--- src/rtl/clk_gen_multi.sv ---
// Multi-channel clock/strobe generator. Each channel divides clk by a
// runtime-programmable divisor and drives either a 50% square wave or a
// one-cycle strobe. New settings are staged in a shadow register and take
// effect only on a period boundary, so a running output never produces a
// shortened pulse. A global sync_start restarts every channel in phase.
module clk_gen_multi #(
  parameter int                    CH_COUNT  = 3,
  parameter int                    CH_SEL_W  = 2,
  parameter int                    CNT_W     = 17,
  parameter int                    DIV_RESET = 250,
  parameter logic [CH_COUNT-1:0]   EN_RESET  = {CH_COUNT{1'b1}}
) (
  input  logic                 clk,
  input  logic                 rst,
  input  logic                 sync_start,
  input  logic                 cfg_we,
  input  logic [CH_SEL_W-1:0]  cfg_ch,
  input  logic [CNT_W-1:0]     cfg_div,
  input  logic                 cfg_en,
  input  logic                 cfg_mode,
  output logic [CH_COUNT-1:0]  clk_out,
  output logic [CH_COUNT-1:0]  tick,
  output logic [CH_COUNT-1:0]  cfg_pending
);

  // Active configuration and running state
  logic [CNT_W-1:0]    cnt  [CH_COUNT];
  logic [CNT_W-1:0]    div  [CH_COUNT];
  logic [CH_COUNT-1:0] en;
  logic [CH_COUNT-1:0] mode;
  logic [CH_COUNT-1:0] sq;

  // Shadow configuration waiting for a period boundary
  logic [CNT_W-1:0]    sdiv [CH_COUNT];
  logic [CH_COUNT-1:0] sen;
  logic [CH_COUNT-1:0] smode;

  // Next-state values
  logic [CNT_W-1:0]    cnt_n  [CH_COUNT];
  logic [CNT_W-1:0]    div_n  [CH_COUNT];
  logic [CNT_W-1:0]    sdiv_n [CH_COUNT];
  logic [CH_COUNT-1:0] en_n;
  logic [CH_COUNT-1:0] mode_n;
  logic [CH_COUNT-1:0] sq_n;
  logic [CH_COUNT-1:0] tick_n;
  logic [CH_COUNT-1:0] clk_n;
  logic [CH_COUNT-1:0] pend_n;
  logic [CH_COUNT-1:0] sen_n;
  logic [CH_COUNT-1:0] smode_n;

  // Per-channel counting, shadow hand-over and output selection
  always_comb begin
    logic wr;
    logic running;
    logic term;
    logic apply;
    for (int i = 0; i < CH_COUNT; i++) begin
      cnt_n[i]   = cnt[i];
      div_n[i]   = div[i];
      sdiv_n[i]  = sdiv[i];
      en_n[i]    = en[i];
      mode_n[i]  = mode[i];
      sq_n[i]    = sq[i];
      tick_n[i]  = 1'b0;
      pend_n[i]  = cfg_pending[i];
      sen_n[i]   = sen[i];
      smode_n[i] = smode[i];

      // Writes addressed past the last channel match no index and are dropped
      wr      = cfg_we && (cfg_ch == CH_SEL_W'(i));
      running = en[i] && (div[i] != '0);
      term    = running && (cnt[i] == div[i] - 1'b1);

      // A stopped channel has no boundary to wait for; sync forces hand-over
      if (sync_start)
        apply = cfg_pending[i] || wr;
      else
        apply = cfg_pending[i] && (term || !running);

      // Counter/square state evolves under the configuration of the
      // period that is ending; the new settings start with the next one
      if (sync_start) begin
        cnt_n[i] = '0;
        sq_n[i]  = 1'b0;
      end else if (!en[i]) begin
        cnt_n[i] = '0;
        sq_n[i]  = 1'b0;
      end else if (div[i] == '0) begin
        cnt_n[i] = '0;
      end else if (term) begin
        cnt_n[i]  = '0;
        tick_n[i] = 1'b1;
        sq_n[i]   = ~sq[i];
      end else begin
        cnt_n[i] = cnt[i] + 1'b1;
      end

      // A write landing together with sync bypasses the shadow
      if (apply) begin
        if (sync_start && wr) begin
          div_n[i]  = cfg_div;
          en_n[i]   = cfg_en;
          mode_n[i] = cfg_mode;
        end else begin
          div_n[i]  = sdiv[i];
          en_n[i]   = sen[i];
          mode_n[i] = smode[i];
        end
      end

      // The old shadow is consumed before a same-cycle write replaces it
      if (wr) begin
        sdiv_n[i]  = cfg_div;
        sen_n[i]   = cfg_en;
        smode_n[i] = cfg_mode;
      end

      if (sync_start)
        pend_n[i] = 1'b0;
      else if (wr)
        pend_n[i] = 1'b1;
      else if (apply)
        pend_n[i] = 1'b0;

      clk_n[i] = mode_n[i] ? tick_n[i] : sq_n[i];
    end
  end

  // State and output registers; reset restores the power-up configuration
  always_ff @(posedge clk) begin
    for (int i = 0; i < CH_COUNT; i++) begin
      if (rst) begin
        cnt[i]         <= '0;
        div[i]         <= CNT_W'(DIV_RESET);
        en[i]          <= EN_RESET[i];
        mode[i]        <= 1'b0;
        sq[i]          <= 1'b0;
        tick[i]        <= 1'b0;
        clk_out[i]     <= 1'b0;
        cfg_pending[i] <= 1'b0;
      end else begin
        cnt[i]         <= cnt_n[i];
        div[i]         <= div_n[i];
        en[i]          <= en_n[i];
        mode[i]        <= mode_n[i];
        sq[i]          <= sq_n[i];
        tick[i]        <= tick_n[i];
        clk_out[i]     <= clk_n[i];
        cfg_pending[i] <= pend_n[i];
      end
    end
  end

  // Shadow contents are only meaningful while cfg_pending is set
  always_ff @(posedge clk) begin
    for (int i = 0; i < CH_COUNT; i++) begin
      sdiv[i]  <= sdiv_n[i];
      sen[i]   <= sen_n[i];
      smode[i] <= smode_n[i];
    end
  end

endmodule
--- config.mk ---
export PLATFORM = asap7
export DESIGN_NAME = clk_gen_multi
export DESIGN_NICKNAME = d
export VERILOG_FILES = /design/src/rtl/clk_gen_multi.sv
export SDC_FILE = /design/constraint.sdc
export NUM_CORES = 1
export LEC_CHECK = 0
export BUFFER_PORTS_ARGS = -buffer_cell BUFx4_ASAP7_75t_R
export CORE_ASPECT_RATIO = 0.8
export CORE_UTILIZATION = 35
export CORNER = TC
export CTS_BUF_LIST = BUFx4_ASAP7_75t_R BUFx8_ASAP7_75t_R BUFx16f_ASAP7_75t_R
export CTS_CLUSTER_DIAMETER = 20
export CTS_CLUSTER_SIZE = 12
export DETAILED_ROUTE_END_ITERATION = 10
export PLACE_DENSITY = 0.54
export SETUP_SLACK_MARGIN = 10.0
export SLEW_MARGIN = 25
export SYNTH_ARGS = -nofsm -noshare
export SYNTH_HDL_FRONTEND = slang
export SYNTH_SLANG_ARGS = --single-unit
--- constraint.sdc ---
# times in ps, capacitances in fF
create_clock -name clk -period 400 [get_ports clk]
set_input_delay 40 -clock clk [delete_from_list [all_inputs] [get_ports clk]]
set_output_delay 40 -clock clk [all_outputs]
set_load 2 [all_outputs]
==> impl_metrics.ini <==
[status]
status = complete, but fails checks
failed_checks = setup timing

[synthesis]
yosysSeqAreaShare = 0.365
synth_comb_area_leader = simple AND/OR/NAND/NOR gates
ys_seq_elements = 177
ys.flop_type = DFFHQNx1
syn_area_um2 = 141
syn_nets = 1123
synth-xor-area-share = 0.0821
syn_area_per_cell_um2 = 0.129
yosysTopAreaCell = DFFHQNx1
synthAdderAreaFrac = 0
synth_compound_area_frac = 0.182
syn-instance-count = 1098
yosys.area_share.simple = 0.318
synthDistinctLibCells = 40
synth_area_leaders = DFFHQNx1, AO21x1, NOR2x1
yosys_warnings = 2
synth.top_cell.area_share = 0.365
async_flop_share = 0

[global_route]
grt_pass1_vias = 8930
grt_max_degree = 40
grt_pass1_wl_mm = 4.59
grt_usage = 0.0739
grt_overflow_total = 0

[final_layout]
multi_input_area_um2 = 85.5
layout-drive-gt1-share = 0.358
final_cell_mix = DFFHQNx1, AO21x1, BUFx3, NOR2x1, NAND2x1
nets = 1276
final_common_cell = DFFHQNx1
diodes = 0
area_growth_pct = 19.9
final_cells = 1396
seq_area_um2 = 51.6
final_core_util = 0.425
n_fill_cell = 1928

[floorplan]
rows = 66
coreArea_um2 = 399
dieWidth_um = 24.5
die_area_um2 = 489
initial_utilization = 0.354
die_y_um = 20.0
num_io_pins = 34

[clock_tree]
clock-sinks = 177
cts-htree-levels = 4
numCtsBuffers = 17
cts_tree = built
clockBufferDepth = 2
clk_root_buffer_cell = BUFx8
clk_latency_ps = 82
clk_pin_slew_ps = 18

[timing]
timing.fmax_mhz = 2480
tightestPinTransition_ps = 140
relSlewSlack = 0.564
rsz0062_at_grt = yes
finalHoldViolations = 0
final.setup_skew_ps = 8.87
drv_slew = 0
setup_viol = 19
min_period_ps = 404
setup_ws_ps = -3.51
period_share = 1.01

[route]
drtAntennaViolNets = 0
route.detailed.wl_per_inst_um = 2.11
wl_m3_mm = 1.27
wirelength_mm = 2.94
routed_via_density = 7.15
wirelength_m2_mm = 1.47
drtIter0Drc = 247
drtPass1Iterations = 3
wl_m4_um = 161
dr_total_vias = 9987
drc = 0

[power_and_ir_drop]
static-leakage-power_uw = 0.171
ir_drop_mv = 4.26
p_per_area_mw_per_mm2 = 8340

[job]
maxCapViolations = 0

[critical_path]
endpoint_kind = register
arrival_ps = 469
path_delay_family = simple AND/OR/NAND/NOR gates
critPathSlowestCell = DFFHQNx1
worstSetupPathType = register to register
critPathMaxStageDelay_ps = 65
cp-start-kind = register
crit_path_cell_trace = AND5x2 > AND3x4 > XNOR2x1 > AND5x1 > OA211x2 > AND3x4 > OAI22x1 > BUFx10 > NAND2x1 > OA211x2
required_ps = 465
worstPathMaxFanout = 8
critPathBufInv = 1

[placement]
dp_hpwl_mm = 2.10
place_congestion = 0.543
placed_cells_incl_taps = 1311
io_buffer_count = 33

[worst_hold_path]
worstHoldPathType = input port to register
==> synth_stat cells, drive strengths merged (7+ instances only) <==
| cell | number |
|---|---|
| BUF | 64 |
| INV | 54 |
| OA21 | 12 |
| OR2 | 39 |
| AND3 | 82 |
| XOR2 | 28 |
| AND2 | 29 |
| AND5 | 20 |
| OAI21 | 18 |
| OA211 | 41 |
| AOI21 | 9 |
| OR3 | 42 |
| XNOR2 | 44 |
| NAND3 | 8 |
| OR4 | 7 |
| AND4 | 26 |
| NAND2 | 94 |
| DFFHQN | 177 |
| NOR2 | 125 |
| AO21 | 153 |
==> layout make-up <==
type                       instances  area share
clock inverter                    14      0.0156
timing repair buffer             193       0.106
multi-input combinational        808       0.504
tap                              132      0.0227
sequential                       177       0.304
clock buffer                      18      0.0332
inverter                          54      0.0139
==> worst reg2reg max path: cells and delay by family (launching register included) <==
kind,cells,stage delay (ps)
and+or+nand+nor,5,173
xor gates and xnor gates,1,23
buffers and inverters,1,39
AOI/OAI and AO/OA,3,88
DFF,1,65
==> per-stage QoR <==
step / power [uW] / cell area, um^2 / TNS [ps] / worst slack (ps) / hold WS, ps
after floorplan: 793 / 143 / -138 / -11.7 / 48.2
after global routing: 1450 / 170 / -372 / -14.4 / 5.42
after detailed placement: 834 / 155 / -537 / -31.9 / 68.0
after global placement: 833 / 155 / -418 / -29.3 / 67.5
final: 1410 / 170 / -32.8 / -3.51 / 9.58
after CTS: 1420 / 167 / -3.50 / -1.22 / 4.96
==> report_power, final <==
group / switching, uW / internal [uW]
combinational: 95.5 / 120
sequential: 31.6 / 581
clock: 261 / 326
total: 388 / 1030
==> final timing paths <==
kind / slack (ps) / end / start / depth (start not counted)
max: -4 / div[1][10] / div[1][1] / 10
min: 10 / sdiv[0][29] / cfg_div[12] / 3
max reg2reg: -4 / div[1][10] / div[1][1] / 10
min reg2reg: 69 / mode[0] / mode[0] / 2
==> kinds of logic after synthesis <==
group / count (synthesis)
buffers and inverters: 118
and+or+nand+nor: 480
xor gates and xnor gates: 72
DFF: 177
AOI/OAI and AO/OA: 251
==> metal layers <==
layer,vias to the layer above,GRT usage,share of wire
M1,4095,-,-
M5,0,0.0135,0.015
M7,-,0,0
M6,0,0,0
M4,48,0.0210,0.055
M3,315,0.128,0.43
M2,5529,0.201,0.50
==> registers in the layout (all words and copies together), names as in the netlist <==
register     count
sen              3
tick             3
sdiv            51
smode            3
cfg_pending      3
div             51
mode             3
en               3
sq               3
clk_out          3
cnt             51
==> repair_timing <==
| action | CTS | global route |
|---|---|---|
| setup buffers | 12 | 12 |
| hold endpoints to repair | 57 | 0 |
| setup endpoints to repair | 63 | 85 |
| gates resized for setup | 10 | 22 |
| pin swaps | 10 | 58 |
| hold buffers | 19 | 0 |
| cloned | 6 | 4 |
No activity file was read; power rests on OpenSTA's default activity.
